### src/rtl/fetch_queue_pkg.sv
// Shared types for the fetch queue: machine word, queue entry and the NOP encoding.
package fetch_queue_pkg;

  typedef logic [31:0] word_t;

  typedef struct packed {
    word_t instr;
    word_t pc;
    word_t npc;
  } fetchq_entry_t;

  // sll $0,$0,0 encodes as all zeros
  localparam word_t NOP_INSTR = 32'h0;

endpackage

### src/rtl/fetch_queue_if.sv
// Fetch/decode handshake bundle around the fetch queue.
interface fetch_queue_if
  import fetch_queue_pkg::*;
#(
  parameter int unsigned Depth = 2
);

  localparam int unsigned CntW = $clog2(Depth) + 1;

  logic            ihit;
  word_t           imemload;
  word_t           imemaddr;
  word_t           npc_in;
  logic            pc_advance;
  logic            flush;
  logic            dec_ready;
  word_t           instr;
  word_t           pc_out;
  word_t           npc_out;
  logic            valid;
  logic            full;
  logic [CntW-1:0] count;

  modport master (
    output ihit, imemload, imemaddr, npc_in, flush, dec_ready,
    input  pc_advance, instr, pc_out, npc_out, valid, full, count
  );

  modport slave (
    input  ihit, imemload, imemaddr, npc_in, flush, dec_ready,
    output pc_advance, instr, pc_out, npc_out, valid, full, count
  );

  // PC unit view: pc_advance gates the nPC load
  modport pc (
    output ihit, imemload, imemaddr, npc_in,
    input  pc_advance
  );

endinterface

### src/rtl/fetch_queue.sv
// In-order instruction buffer between fetch and decode; flush drops all held and incoming words.
module fetch_queue
  import fetch_queue_pkg::*;
#(
  parameter int unsigned Depth = 2
) (
  input logic          clk_i,
  input logic          rst_ni,
  fetch_queue_if.slave fq_io
);

  localparam int unsigned PtrW = $clog2(Depth);
  localparam int unsigned CntW = PtrW + 1;

  logic [PtrW-1:0] rd_ptr_q, rd_ptr_d;
  logic [PtrW-1:0] wr_ptr_q, wr_ptr_d;
  logic [CntW-1:0] count_q, count_d;
  fetchq_entry_t   mem_q [Depth];
  fetchq_entry_t   head;

  logic valid, full, push, pop;

  assign valid = (count_q != '0);
  assign full  = (count_q == CntW'(Depth));
  assign pop   = valid & fq_io.dec_ready & ~fq_io.flush;
  // A full queue still accepts a word when the head leaves in the same cycle
  assign push  = fq_io.ihit & ~fq_io.flush & (~full | pop);

  always_comb begin
    rd_ptr_d = rd_ptr_q;
    wr_ptr_d = wr_ptr_q;
    count_d  = count_q;
    if (fq_io.flush) begin
      rd_ptr_d = '0;
      wr_ptr_d = '0;
      count_d  = '0;
    end else begin
      if (push) wr_ptr_d = wr_ptr_q + PtrW'(1);
      if (pop)  rd_ptr_d = rd_ptr_q + PtrW'(1);
      count_d = count_q + CntW'(push) - CntW'(pop);
    end
  end

  always_ff @(posedge clk_i or negedge rst_ni) begin
    if (!rst_ni) begin
      rd_ptr_q <= '0;
      wr_ptr_q <= '0;
      count_q  <= '0;
    end else begin
      rd_ptr_q <= rd_ptr_d;
      wr_ptr_q <= wr_ptr_d;
      count_q  <= count_d;
    end
  end

  always_ff @(posedge clk_i) begin
    if (push) begin
      mem_q[wr_ptr_q] <= '{instr: fq_io.imemload, pc: fq_io.imemaddr, npc: fq_io.npc_in};
    end
  end

  assign head = mem_q[rd_ptr_q];

  assign fq_io.pc_advance = push;
  assign fq_io.instr      = valid ? head.instr : NOP_INSTR;
  assign fq_io.pc_out     = valid ? head.pc    : '0;
  assign fq_io.npc_out    = valid ? head.npc   : '0;
  assign fq_io.valid      = valid;
  assign fq_io.full       = full;
  assign fq_io.count      = count_q;

endmodule

### src/flat_wrapper.sv
// flat-port wrapper written by rule: the top's interface ports become plain ports
module fetch_queue_flat import fetch_queue_pkg::*;
#(
  parameter int unsigned Depth = 2
)
  (clk_i, rst_ni, fq_io_ihit, fq_io_imemload, fq_io_imemaddr, fq_io_npc_in, fq_io_flush, fq_io_dec_ready, fq_io_pc_advance, fq_io_instr, fq_io_pc_out, fq_io_npc_out, fq_io_valid, fq_io_full, fq_io_count);
  fetch_queue_if #(.Depth(Depth)) fq_io_i ();
  input logic clk_i;
  input logic rst_ni;
  input wire logic [$bits(fq_io_i.ihit)-1:0] fq_io_ihit;
  input wire logic [$bits(fq_io_i.imemload)-1:0] fq_io_imemload;
  input wire logic [$bits(fq_io_i.imemaddr)-1:0] fq_io_imemaddr;
  input wire logic [$bits(fq_io_i.npc_in)-1:0] fq_io_npc_in;
  input wire logic [$bits(fq_io_i.flush)-1:0] fq_io_flush;
  input wire logic [$bits(fq_io_i.dec_ready)-1:0] fq_io_dec_ready;
  output wire logic [$bits(fq_io_i.pc_advance)-1:0] fq_io_pc_advance;
  output wire logic [$bits(fq_io_i.instr)-1:0] fq_io_instr;
  output wire logic [$bits(fq_io_i.pc_out)-1:0] fq_io_pc_out;
  output wire logic [$bits(fq_io_i.npc_out)-1:0] fq_io_npc_out;
  output wire logic [$bits(fq_io_i.valid)-1:0] fq_io_valid;
  output wire logic [$bits(fq_io_i.full)-1:0] fq_io_full;
  output wire logic [$bits(fq_io_i.count)-1:0] fq_io_count;
  assign fq_io_i.ihit = fq_io_ihit;
  assign fq_io_i.imemload = fq_io_imemload;
  assign fq_io_i.imemaddr = fq_io_imemaddr;
  assign fq_io_i.npc_in = fq_io_npc_in;
  assign fq_io_i.flush = fq_io_flush;
  assign fq_io_i.dec_ready = fq_io_dec_ready;
  assign fq_io_pc_advance = fq_io_i.pc_advance;
  assign fq_io_instr = fq_io_i.instr;
  assign fq_io_pc_out = fq_io_i.pc_out;
  assign fq_io_npc_out = fq_io_i.npc_out;
  assign fq_io_valid = fq_io_i.valid;
  assign fq_io_full = fq_io_i.full;
  assign fq_io_count = fq_io_i.count;
  fetch_queue #(.Depth(Depth)) u_core (.clk_i(clk_i), .rst_ni(rst_ni), .fq_io(fq_io_i));
endmodule
### config.mk
export PLATFORM = ihp-sg13g2
export DESIGN_NAME = fetch_queue_flat
export DESIGN_NICKNAME = d
export VERILOG_FILES = /design/src/rtl/fetch_queue_pkg.sv /design/src/rtl/fetch_queue_if.sv /design/src/rtl/fetch_queue.sv /design/src/flat_wrapper.sv
export SDC_FILE = /design/constraint.sdc
export NUM_CORES = 1
export LEC_CHECK = 0
export BUFFER_PORTS_ARGS = -buffer_cell sg13g2_buf_4
export CELL_PAD_IN_SITES_DETAIL_PLACEMENT = 1
export CELL_PAD_IN_SITES_GLOBAL_PLACEMENT = 1
export CORE_UTILIZATION = 41
export DETAILED_ROUTE_END_ITERATION = 6
export PLACE_DENSITY_LB_ADDON = 0.1
export REMOVE_ABC_BUFFERS = 1
export SYNTH_ARGS = -nofsm -noshare
export SYNTH_HDL_FRONTEND = slang
export SYNTH_SLANG_ARGS = --single-unit
export TNS_END_PERCENT = 30
### constraint.sdc
create_clock -name clk_i -period 1 [get_ports clk_i]
set_input_delay 0.2 -clock clk_i [delete_from_list [all_inputs] [get_ports clk_i]]
set_output_delay 0.2 -clock clk_i [all_outputs]
set_load 0.01 [all_outputs]
; ---- Yosys cells after proc, flatten, opt, wreduce, memory -nomap -nowiden
; Memory sizes are Yosys's and may differ from the RTL's.
; Cells that the tools add are included.
[totals]
wordCells = 29
mem_count = 1
ram_bits = 192
input_bits = 101
register_bits = 4
out_inout_bits = 101
[classes]
addsub = 4
eq_ne = 1
bitwise_logic = 7
n_reduce_logical = 3
muxes = 10
[mem_list]
columns = name, depth, width, read_ports, rd_clocked_by_memory_dff, wr, line_no
row1 = u_core.mem_q, 2, 96, 1, 0, 1, fetch_queue.sv:18  ; fetchq_entry_t mem_q [Depth];
[op_table]
columns = cell, count
row1 = 2-to-1 mux 32 bit, 3
row2 = 2-to-1 mux 1 bit, 6
row3 = nonzero test 2 bit, 3
row4 = bitwise AND 1 bit, 4
row5 = adder 1 bit (second input constant), 2
row6 = adder 2 x 1 -> 2 bit, 1
row7 = equality test 2 bit (second input constant), 1
row8 = 2-to-1 mux 2 bit, 1
row9 = NOT 1 bit, 2
row10 = subtractor 2 x 1 -> 2 bit, 1
row11 = bitwise OR 1 bit, 1

; ---- Longest topological paths before layout
; Gate-level depths: netlist of the first run.
[logic_depth]
word_depth = 8
ltp_mapped = 7
mapped_depth_nobuf = 4

; ---- Least setup slack after synthesis of the first run
; OpenSTA, ideal clock, no wires.
[synth_path]
kind = reg-to-reg
start = register u_core.count_q[0] (netlist: u_core.fq_io.count[0])
end = memory u_core.mem_q[0][43] (netlist name)
n_path_buf = 3
stages_incl_launch_ff = 8
setup_ns = 0.122
path_slack_ns = -0.128
synth_period_minus_slack_ns = 1.128
t_required_ns = 0.878
t_arrival_ns = 1.006
path_cell_list = dfrbpq_1 -> nand2b_2 -> o21ai_1 -> nor3_1 -> buf_4 -> buf_16 -> buf_8 -> mux2_1
[synth_via]
elab_chain_cells = 7
elab_cells_between_ends = 9
cone_classes = eq/ne: 1 / mux: 2 / bitwise: 5 / reduce/logical: 1
[synth_lines]
columns = item, line_no
row1 = start: declaration, fetch_queue.sv:17  ; logic [CntW-1:0] count_q, count_d;
row2 = start signal: assignment, fetch_queue.sv:52  ; count_q <= count_d;
row3 = nonzero test 2 bit, fetch_queue.sv:23  ; assign valid = (count_q != '0);
row4 = bitwise AND 1 bit (2 in a row), fetch_queue.sv:25  ; assign pop = valid & fq_io.dec_ready & ~fq_io.flush;
row5 = bitwise OR 1 bit (*), fetch_queue.sv:27  ; assign push = fq_io.ihit & ~fq_io.flush & (~full | pop);
row6 = bitwise AND 1 bit (*), fetch_queue.sv:27
row7 = 2-to-1 mux 1 bit (*), fetch_queue.sv:57  ; if (push) begin
row8 = 2-to-1 mux 1 bit (not written as such) (*), fetch_queue.sv:58  ; mem_q[wr_ptr_q] <= '{instr: fq_io.imemload, pc: fq_io.imemaddr, npc: fq_io.npc_in};
row9 = end: declaration, fetch_queue.sv:18
; Every way passes the cells marked *; elsewhere a longest branch is shown, timed or not.

; ---- Worst setup path after layout of the first run
[layout_path]
start = register u_core.rd_ptr_q
end = output fq_io_npc_out[8]
[layout_via]
elab_chain_cells = 2
[layout_lines]
columns = item, line_no
row1 = start: declaration, fetch_queue.sv:15  ; logic [PtrW-1:0] rd_ptr_q, rd_ptr_d;
row2 = start signal: assignment, fetch_queue.sv:50  ; rd_ptr_q <= rd_ptr_d;
row3 = memory read (2 x 96 bit), n/a
row4 = 2-to-1 mux 32 bit, fetch_queue.sv:67  ; assign fq_io.npc_out = valid ? head.npc : '0;
row5 = end: declaration, flat_wrapper.sv:19  ; output wire logic [$bits(fq_io_i.npc_out)-1:0] fq_io_npc_out;
; Every way passes these cells.

==> results of run 1 <==
-- synth_stat cells (all sizes together) --
library cell	instances	area (µm²)
xnor2	1	14.5
nand2b	97	885
dfrbpq	196	9600
nor2b	1	9.07
and2	1	9.07
a22oi	1	10.8
nand2	98	711
buf	57	700
nor3	3	27.2
inv	5	27.2
mux2	192	3480
nor2	5	36.3
o21ai	3	27.2
nor4	1	10.9
a21o	1	12.7
a21oi	98	889
tiehi	1	7.26
-- power by group through the flow --
stage | combinational (mW) | clock (mW) | sequential [mW]
3_3_place_gp | 3.25 | 0 | 13.7
6_report | 4.34 | 7.16 | 13.7
3_5_place_dp | 3.33 | 0 | 13.7
4_1_cts | 3.95 | 7.25 | 13.6
2_1_floorplan | 2.34 | 0 | 13.5
5_1_grt | 4.67 | 7.59 | 13.8
-- metrics by stage --
| step | setup TNS [ps] | util (%) | instance area, µm² | hold slack (ps) |
|---|---|---|---|---|
| floorplan | -1030410 | - | 17100 | 253 |
| global placement | -52680 | 55.6 | 21800 | 308 |
| detailed placement | -54570 | 55.7 | 21900 | 310 |
| CTS | -78990 | 64.1 | 25200 | 0.135 |
| global route | -105220 | 67.6 | 26500 | -5.63 |
| finish | -83750 | 67.6 | 26500 | 28.0 |
-- per-layer routing --
metal	vias up	part of all wire, %
Metal5	-	0
Metal4	0	0.98
Metal3	44	43
Metal2	3060	56
Metal1	3722	-
-- layout make-up --
class	count	area (µm²)	share of cell area, %
Clock inverter	4	21.8	0.0821
Multi-Input combinational cell	502	6650	25.1
Clock buffer	49	1500	5.67
Timing Repair Buffer	394	7330	27.6
Tie cell	192	1390	5.25
Sequential cell	196	9610	36.2
Inverter	5	27.2	0.103
-- state kept, by name, indices dropped and copies added (netlist names) --
signal,count
u_core.fq_io.count,2
u_core.mem_q,192
u_core.rd_ptr_q,1
u_core.wr_ptr_q,1
-- path summary, 6_finish.rpt --
path                                  startpoint                     to  slack (ps)  cells after the start
max in group asynchronous                 rst_ni        u_core.rd_ptr_q         580                      2
max reg2reg                u_core.fq_io.count[0]    u_core.mem_q[1][95]        -350                     10
min                           fq_io_imemaddr[14]    u_core.mem_q[1][46]          30                      2
max                              u_core.rd_ptr_q       fq_io_npc_out[8]        -410                      6
min in group asynchronous                 rst_ni  u_core.fq_io.count[0]         390                      2
min reg2reg                  u_core.mem_q[1][90]    u_core.mem_q[1][90]         320                      1
-- cells in the final DEF, fill, tap and decap left out, types with 2 or more instances in the layout --
cell type,netlist,final
buf_1,34,28
mux2_1,192,192
o21ai_1,3,3
dfrbpq_1,196,193
nor2_1,5,3
nand2b_2,1,3
nor3_2,0,2
nand2b_1,96,94
buf_4,13,159
buf_8,7,119
tiehi,1,192
nor2_2,0,2
buf_2,1,28
dfrbpq_2,0,3
nand2_1,98,93
a21oi_2,0,86
nand2_2,0,5
a21oi_1,98,12
buf_16,2,51
inv_1,5,9
dlygate4sd3_1,0,58
-- timing repair --
| action | 4_1_cts | 5_1_grt |
|---|---|---|
| endpoints found under the hold margin | 38 | 42 |
| setup buffers | 7 | 17 |
| gates cloned | 0 | 0 |
| hold buffers | 26 | 32 |
| pin swaps | 24 | 18 |
| resized for setup | 166 | 77 |
| setup endpoints to repair | 296 | 295 |
-- worst register-to-register path, stage delays in order (launching register included) --
cell      delay [ps]
dfrbpq_2         200
buf_1             80
nand2b_2          90
o21ai_1           70
buf_2            110
buf_1             80
nor3_2           110
buf_2            130
buf_8            100
buf_8            100
mux2_1           170
-- logic make-up after synthesis --
logic type             synth area share, %
buffers and inverters                 4.42
flip-flops                            58.3
AND/OR/NAND/NOR                       10.3
XOR/XNOR                            0.0882
other                               0.0441
multiplexers                          21.2
AO/OA/AOI/OAI                         5.71
==> summary.txt, run 1 <==
Run status
  – Status: finished with violations
  – Failing checks: max-fanout violations, negative setup slack

Worst setup path
  – Startpoint Class: register
  – Required time worst endpoint: 800 ps
  – Critical Path AT: 1210 ps
  – CP cell instances: buf_16 -> buf_1 -> buf_8 -> nand2_1 -> a21oi_1 -> buf_4
  – Critical path type: reg2out
  – WP buf/inv: 4
  – Critical Path End Type: output pin
  – Crit path largest cell delay: 230 ps
  – CP Max Fanout: 8
  – Slowest CP cell: dfrbpq_2
  – Delay-heaviest family, CP: buffers and inverters

Finish
  – Fill cell count: 2,183
  – Layout cell share with drive strength beyond 1: 34.1%
  – Area grow syn2layout: 61.1%
  – Nets: 1,441
  – Ant diodes: 0
  – Non-Filler Instances: 1,342

Timing
  – RSZ-0062 raised after global routing: yes
  – Final period util: 141%
  – Slew headroom: 93.0%
  – Tmin final: 1410 ps
  – Max-fanout violation count: 1
  – Clock skew: 5.07 ps
  – Final worst slack: -410 ps
  – Max Freq: 709 MHz
  – Worst Max-Slew Pin Slew: 176 ps
  – Final hold vios: 0
  – Max-slew violation count: 0
  – Setup-failing EPs final: 294

Pwr
  – Clock Power Share: 28.5%
  – Pint: 20.5 mW
  – Gate power share: 17.3%
  – Psw: 4.64 mW
  – Final Power: 25.2 mW
  – Pleak: 954 nW
  – Switching Share: 18.4%
  – Max VDD drop: 17,900 µV
  – Seq pwr share: 54.3%
  – PwrDens: 948 nW/µm²

GRT
  – Metal4 Use GR: 0%
  – First-pass GRT wire length: 55,100 µm
  – Grt ovf: 0
  – Vias in the first global route: 7,705
  – Metal3 GRT Util: 13.9%
  – Largest net degree at the start of global routing: 17
  – Initial antenna violation count: 0
  – Grt peak-use layer: Metal2
  – Gr usage total: 8.65%
  – Metal2 Use GR: 21.4%

Die
  – Core ar.: 39,200 µm²
  – Ports: 202
  – Die X: 235 µm
  – FP Rows: 52
  – Tapcell count: 0
  – Die ar.: 55,400 µm²
  – Die H: 235 µm
  – Starting Density: 41.9%

Synth
  – Yosys reg bits: 196
  – Syn avg cell area: 21.6 µm²
  – Post-Syn Area: 16,500 µm²
  – Syn Inst Count: 761
  – Yosys warns: 1
  – Sequential area share after synthesis: 58.3%
  – Unique cell type count in the Yosys netlist: 22

Min path
  – Tightest Hold Check Type: in2reg

Job
  – Maxcap violations: 0

Route
  – Wl on Metal2: 21,500 µm
  – Wire length per cell: 28.4 µm
  – Final ANT Viol Nets: 0
  – Routed wire length: 38,000 µm
  – DR WL Metal4: 371 µm
  – DR pass1 iterations: 4
  – Metal3 wire len: 16,200 µm
  – Via count: 6,826
  – Vias per std cell: 5.09
  – DRT iter0 DRCs: 207
  – Residual DRC count: 0

Clocking
  – Clock Latency Late Sink: 370 ps
  – CTS tree: built
  – Num CTS Buffers: 49
  – Clock Root Buffer: buf_8
  – CTS Sinks: 196
  – Buffer depth of the longest clock path: 3
  – H-tree Lvls: 5
  – Worst-path clk slew: 30 ps

Placed design
  – Buffers on Ports: 201
  – Cells after DPL: 1,207
  – Detailed Place HPWL: 27,300 µm
  – Place WS: -338 ps
  – Routability Congestion: 0.537
(Power assumes the default switching activity.)
==> run 2, diff against run 1 <==
--- a/config.mk
+++ b/config.mk
@@ -5,7 +5,7 @@
 export SDC_FILE = /design/constraint.sdc
 export NUM_CORES = 1
 export LEC_CHECK = 0
-export BUFFER_PORTS_ARGS = -buffer_cell sg13g2_buf_4
+export BUFFER_PORTS_ARGS = -buffer_cell sg13g2_buf_2
 export CELL_PAD_IN_SITES_DETAIL_PLACEMENT = 1
 export CELL_PAD_IN_SITES_GLOBAL_PLACEMENT = 1
 export CORE_UTILIZATION = 41
==> run 2 against run 1 <==
Effect of this change: sequential cell count unchanged; the run still ends with max-fanout violations, negative setup slack unresolved; non-clock buffer count shrank 52; first-iteration DRC count shrank 4.8%; sequential power barely moved; design area down 9.4%.
==> summary.txt, run 2 (same netlist as run 1, synthesis figures left out) <==
Run status
  – Status: finished with violations
  – Failing checks: max-fanout violations, negative setup slack

Timing
  – WHS: 25.2 ps
  – Final period util: 140%
  – RSZ-0062 raised after global routing: yes
  – Tmin final: 1400 ps
  – Slew headroom: 93.0%
  – Setup-failing EPs final: 295
  – Worst Max-Slew Pin Slew: 176 ps
  – Max Freq: 712 MHz
  – Final hold vios: 0
  – Clock skew: 5.74 ps
  – Max-fanout violation count: 1
  – Final worst slack: -404 ps
  – Max-slew violation count: 0
  – Total Neg Setup Slack: -80,050 ps

Placed design
  – Place WS: -468 ps
  – Buffers on Ports: 201
  – Routability Congestion: 0.538
  – Detailed Place HPWL: 26,400 µm

Finish
  – Ant diodes: 0
  – Multi-input logic area: 6600 µm²
  – Largest reg by FF count: u_core.mem_q
  – Most common cell after layout, fill and taps aside: buf_2
  – Area grow syn2layout: 46.0%
  – Layout cell share with drive strength beyond 1: 34.6%
  – Number of flip-flops in the largest register: 192
  – Register area: 9610 µm²
  – Fill cell count: 2,319
  – Commonest non-fill, non-tap cells in the layout: buf_2 (220), dfrbpq_1 (193), mux2_1 (192), tiehi (192), nand2b_1 (96)
  – Nets: 1,389

GRT
  – Grt ovf: 0
  – Gr usage total: 8.13%
  – Largest net degree at the start of global routing: 17
  – First-pass GRT wire length: 52,200 µm
  – Initial antenna violation count: 0
  – Vias in the first global route: 7,528

Worst setup path
  – R2R depth: 10
  – Flop2flop setup slack: -310 ps
  – Required time worst endpoint: 800 ps
  – CP Max Fanout: 8
  – Worst flop-to-flop path startpoint: u_core.fq_io.count[1]
  – Startpoint Class: register
  – Critical Path Source: u_core.fq_io.count[1]
  – Critical Path End Type: output pin
  – R2r endpoint: u_core.mem_q[1][47]
  – Worst Setup EP: fq_io_instr[26]
  – Critical path type: reg2out
  – Critical Path AT: 1200 ps

Clocking
  – CTS tree: built
  – Num CTS Buffers: 49
  – Clock Root Buffer: buf_8
  – Clock Latency Late Sink: 370 ps
  – Worst-path clk slew: 30 ps
  – CTS Sinks: 196
  – Buffer depth of the longest clock path: 3
  – H-tree Lvls: 5

Pwr
  – Gate power share: 14.9%
  – Final Power: 24.4 mW
  – Clock Power Share: 29.3%
  – Max VDD drop: 16,200 µV
  – Seq pwr share: 55.8%
  – Psw: 4.42 mW
  – Pleak: 1060 nW
  – PwrDens: 1010 nW/µm²
  – Switching Share: 18.2%
  – Pint: 19.9 mW

Min path
  – Hold Path Origin: fq_io_npc_in[30]
  – Tightest Hold Check Type: in2reg

Route
  – DRT iter0 DRCs: 197
  – Via count: 6,532
  – Vias per std cell: 5.06
  – DR pass1 iterations: 4
  – Routed wire length: 34,700 µm
  – Final ANT Viol Nets: 0
  – Residual DRC count: 0
  – Wire length per cell: 26.9 µm

Die
  – Core ar.: 39,200 µm²
  – FP Rows: 52
  – Starting Density: 41.9%
  – Ports: 202
  – Die X: 235 µm
  – Tapcell count: 0
  – Die H: 235 µm
  – Die ar.: 55,400 µm²

Job
  – Maxcap violations: 0
run 2: cell count changes in the layout (fill, tap and decap cells not counted), sizes merged:
cell	before	now
dlygate4sd3	58	11
buf	385	380
run 2: how the worst min path moves through the flow:
stage                                       end  slack, ps  depth (start not counted)
after floorplan           u_core.fq_io.count[0]        250                          1
after global placement      u_core.mem_q[1][23]        310                          1
after detailed placement    u_core.mem_q[0][92]        310                          1
after CTS                   u_core.mem_q[1][52]          2                          2
after global routing        u_core.mem_q[0][30]         -3                          2
final                       u_core.mem_q[0][30]         30                          2
run 2: final cells by class:
class,count,area share (%)
clock inverters,4,0.0906
tie cells,192,5.80
repair buffers,342,20.2
flip-flops and latches,196,40.0
clock buffers,49,6.26
inverters,5,0.166
multi-input cells,502,27.5
run 2: metal layers:
metal,vias up,wire (µm),GRT usage (%)
Metal1,3617,-,-
Metal2,2897,18800,19.3
Metal3,18,15700,13.6
Metal4,0,171,0.141
Metal5,-,0,0
run 2: power by group through the flow:
stage	Sequential, mW	Combinational (mW)	Clock (mW)
finish	13.6	3.62	7.14
global route	13.8	3.96	7.58
CTS	13.6	3.48	7.25
detailed placement	13.7	3.06	0
global placement	13.6	2.99	0
floorplan	13.5	2.34	0
run 2: per-stage QoR:
| step | instance area (µm²) | util (%) | std cells |
|---|---|---|---|
| final | 24000 | 61.2 | 1290 |
| after global routing | 24000 | 61.2 | 1290 |
| after CTS | 23400 | 59.7 | 1274 |
| after detailed placement | 20700 | 52.8 | 1213 |
| after global placement | 20700 | 52.8 | 1211 |
| after floorplan | 17100 | - | 895 |
run 2: what timing repair did:
| action | in CTS | in global routing |
|---|---|---|
| hold endpoints to repair | 2 | 9 |
| pin swaps | 18 | 9 |
| resized for setup | 142 | 43 |
| cloned | 0 | 0 |
| endpoints found under the setup margin | 295 | 296 |
| hold buffers | 2 | 9 |
| setup buffers | 6 | 7 |
run 2: critical path, cell delays in order (launching register included):
cell	delay, ps
dfrbpq_2	190
buf_8	80
nor2_2	110
buf_8	150
buf_16	100
buf_16	70
a21oi_2	30
buf_2	90
==> run 3, diff against run 2 <==
--- a/config.mk
+++ b/config.mk
@@ -11,6 +11,7 @@
 export CORE_UTILIZATION = 41
 export DETAILED_ROUTE_END_ITERATION = 6
 export PLACE_DENSITY_LB_ADDON = 0.1
+export RECOVER_POWER = 100
 export REMOVE_ABC_BUFFERS = 1
 export SYNTH_ARGS = -nofsm -noshare
 export SYNTH_HDL_FRONTEND = slang
==> run 3 against run 2 <==
Effect of this change: the flow still finishes with violations (max-fanout violations, negative setup slack); utilization hardly changed; via count hardly changed; clock skew hardly changed; design area hardly changed; setup slack hardly changed; maximum frequency hardly changed; clock power hardly changed; sequential power hardly changed; critical path type unchanged.
==> summary.txt, run 3 (same netlist as run 1, synthesis figures left out) <==
Pwr
  – Max VDD drop: 16,200 µV
  – Final Power: 24.4 mW
  – Pleak: 1060 nW
  – PwrDens: 1010 nW/µm²

Min path
  – Tightest Hold Check Type: in2reg
  – Hold Path Origin: fq_io_npc_in[30]
  – Hold Crit Endpoint: u_core.mem_q[0][30]
  – Hold path depth: 2

Die
  – FP Rows: 52
  – Ports: 202
  – Starting Density: 41.9%
  – Die X: 235 µm
  – Core ar.: 39,200 µm²
  – Tapcell count: 0
  – Die ar.: 55,400 µm²
  – Die H: 235 µm

Run status
  – Failing checks: max-fanout violations, negative setup slack
  – Status: finished with violations

GRT
  – Initial antenna violation count: 0
  – Largest net degree at the start of global routing: 17
  – Vias in the first global route: 7,528
  – First-pass GRT wire length: 52,200 µm
  – Gr usage total: 8.13%
  – Grt ovf: 0

Finish
  – Largest reg by FF count: u_core.mem_q
  – Area grow syn2layout: 46.0%
  – Layout cell share with drive strength beyond 1: 34.5%
  – Number of flip-flops in the largest register: 192
  – Final Util: 61.2%
  – Multi-input logic area: 6600 µm²
  – Nets: 1,389
  – Ant diodes: 0
  – Most common cell after layout, fill and taps aside: buf_2
  – Register area: 9610 µm²
  – Fill cell count: 2,318
  – Commonest non-fill, non-tap cells in the layout: buf_2 (219), dfrbpq_1 (193), mux2_1 (192), tiehi (192), nand2b_1 (96)
  – Non-Filler Instances: 1,290

Worst setup path
  – Critical path type: reg2out
  – Required time worst endpoint: 800 ps
  – CP cell instances: buf_8 -> nor2_2 -> buf_8 -> buf_16 -> buf_16 -> a21oi_2 -> buf_2
  – Slowest CP cell: dfrbpq_2
  – Worst flop-to-flop path startpoint: u_core.fq_io.count[1]
  – Startpoint Class: register
  – R2R depth: 10
  – Flop2flop setup slack: -310 ps
  – Crit path largest cell delay: 190 ps
  – Critical Path End Type: output pin
  – Critical Path AT: 1200 ps
  – R2r endpoint: u_core.mem_q[1][47]
  – CP Max Fanout: 8
  – WP buf/inv: 5
  – Delay-heaviest family, CP: buffers and inverters

Route
  – DRT iter0 DRCs: 199
  – Routed wire length: 34,700 µm
  – DR pass1 iterations: 4
  – Residual DRC count: 0
  – Wire length per cell: 26.9 µm
  – Via count: 6,531
  – Final ANT Viol Nets: 0
  – Vias per std cell: 5.06

Clocking
  – Num CTS Buffers: 49
  – H-tree Lvls: 5
  – Buffer depth of the longest clock path: 3
  – Clock Root Buffer: buf_8
  – Worst-path clk slew: 30 ps
  – CTS Sinks: 196
  – Clock Latency Late Sink: 370 ps
  – CTS tree: built

Timing
  – Max-slew violation count: 0
  – Max Freq: 712 MHz
  – Worst Max-Slew Pin Slew: 176 ps
  – Final worst slack: -405 ps
  – Tmin final: 1400 ps
  – Slew headroom: 93.0%
  – Max-fanout violation count: 1
  – Setup-failing EPs final: 295
  – Final hold vios: 0
  – WHS: 25.2 ps
  – Final period util: 140%
  – Clock skew: 5.74 ps
  – RSZ-0062 raised after global routing: yes

Placed design
  – Detailed Place HPWL: 26,400 µm
  – Cells after DPL: 1,213
  – Routability Congestion: 0.538
  – Buffers on Ports: 201

Job
  – Maxcap violations: 0
## run 3: worst max path at each step
stage / from / to / slack (ps) / depth (start not counted)
after floorplan: u_core.fq_io.count[0] / u_core.mem_q[0][0] / -4610 / 4
after global placement: fq_io_dec_ready / u_core.mem_q[1][6] / -240 / 7
after detailed placement: fq_io_dec_ready / u_core.mem_q[1][66] / -470 / 7
after CTS: u_core.fq_io.count[0] / fq_io_instr[16] / -420 / 7
after global routing: u_core.fq_io.count[1] / fq_io_instr[26] / -480 / 7
final: u_core.fq_io.count[1] / fq_io_instr[26] / -400 / 7
## run 3: timing repair
item / in CTS / in global routing
pin swaps: 18 / 9
hold endpoints to repair: 2 / 9
resized for setup: 142 / 43
hold buffers: 2 / 9
setup endpoints to repair: 295 / 296
setup buffers: 6 / 7
## run 3: worst register-to-register path, stage by stage, from the launching register on
cell,delay [ps]
dfrbpq_2,190
buf_1,70
buf_2,70
nand2b_2,30
o21ai_1,80
buf_2,110
nor3_2,110
buf_2,140
buf_4,110
buf_4,110
mux2_1,160
## run 3: through the flow
step | setup TNS, ps | instance area, µm² | setup WS [ps]
5_1_grt | -103810 | 24000 | -483
6_report | -80190 | 24000 | -405
2_1_floorplan | -1030410 | 17100 | -4610
3_3_place_gp | -46670 | 20700 | -241
4_1_cts | -74560 | 23400 | -420
3_5_place_dp | -55760 | 20700 | -468
## run 3: power breakdown
group | switching [mW] | total [mW] | internal (mW)
logic | 1.40 | 3.62 | 2.22
registers | 0.646 | 13.6 | 13.0
clock network | 2.38 | 7.14 | 4.76
total | 4.43 | 24.4 | 19.9
## run 3: area by class of cell
type                    instances  share of cell area, %
clock buffers                  49                   6.26
clock inverters                 4                 0.0906
inverters                       5                  0.166
multi-input cells             502                   27.5
flip-flops and latches        196                   40.0
tie cells                     192                   5.80
repair buffers                342                   20.2
## run 3: layer usage
layer	up-vias	wire, µm	global-route usage, %
Metal1	3618	-	-
Metal2	2895	18800	19.3
Metal3	18	15700	13.6
Metal4	0	171	0.141
Metal5	-	0	0
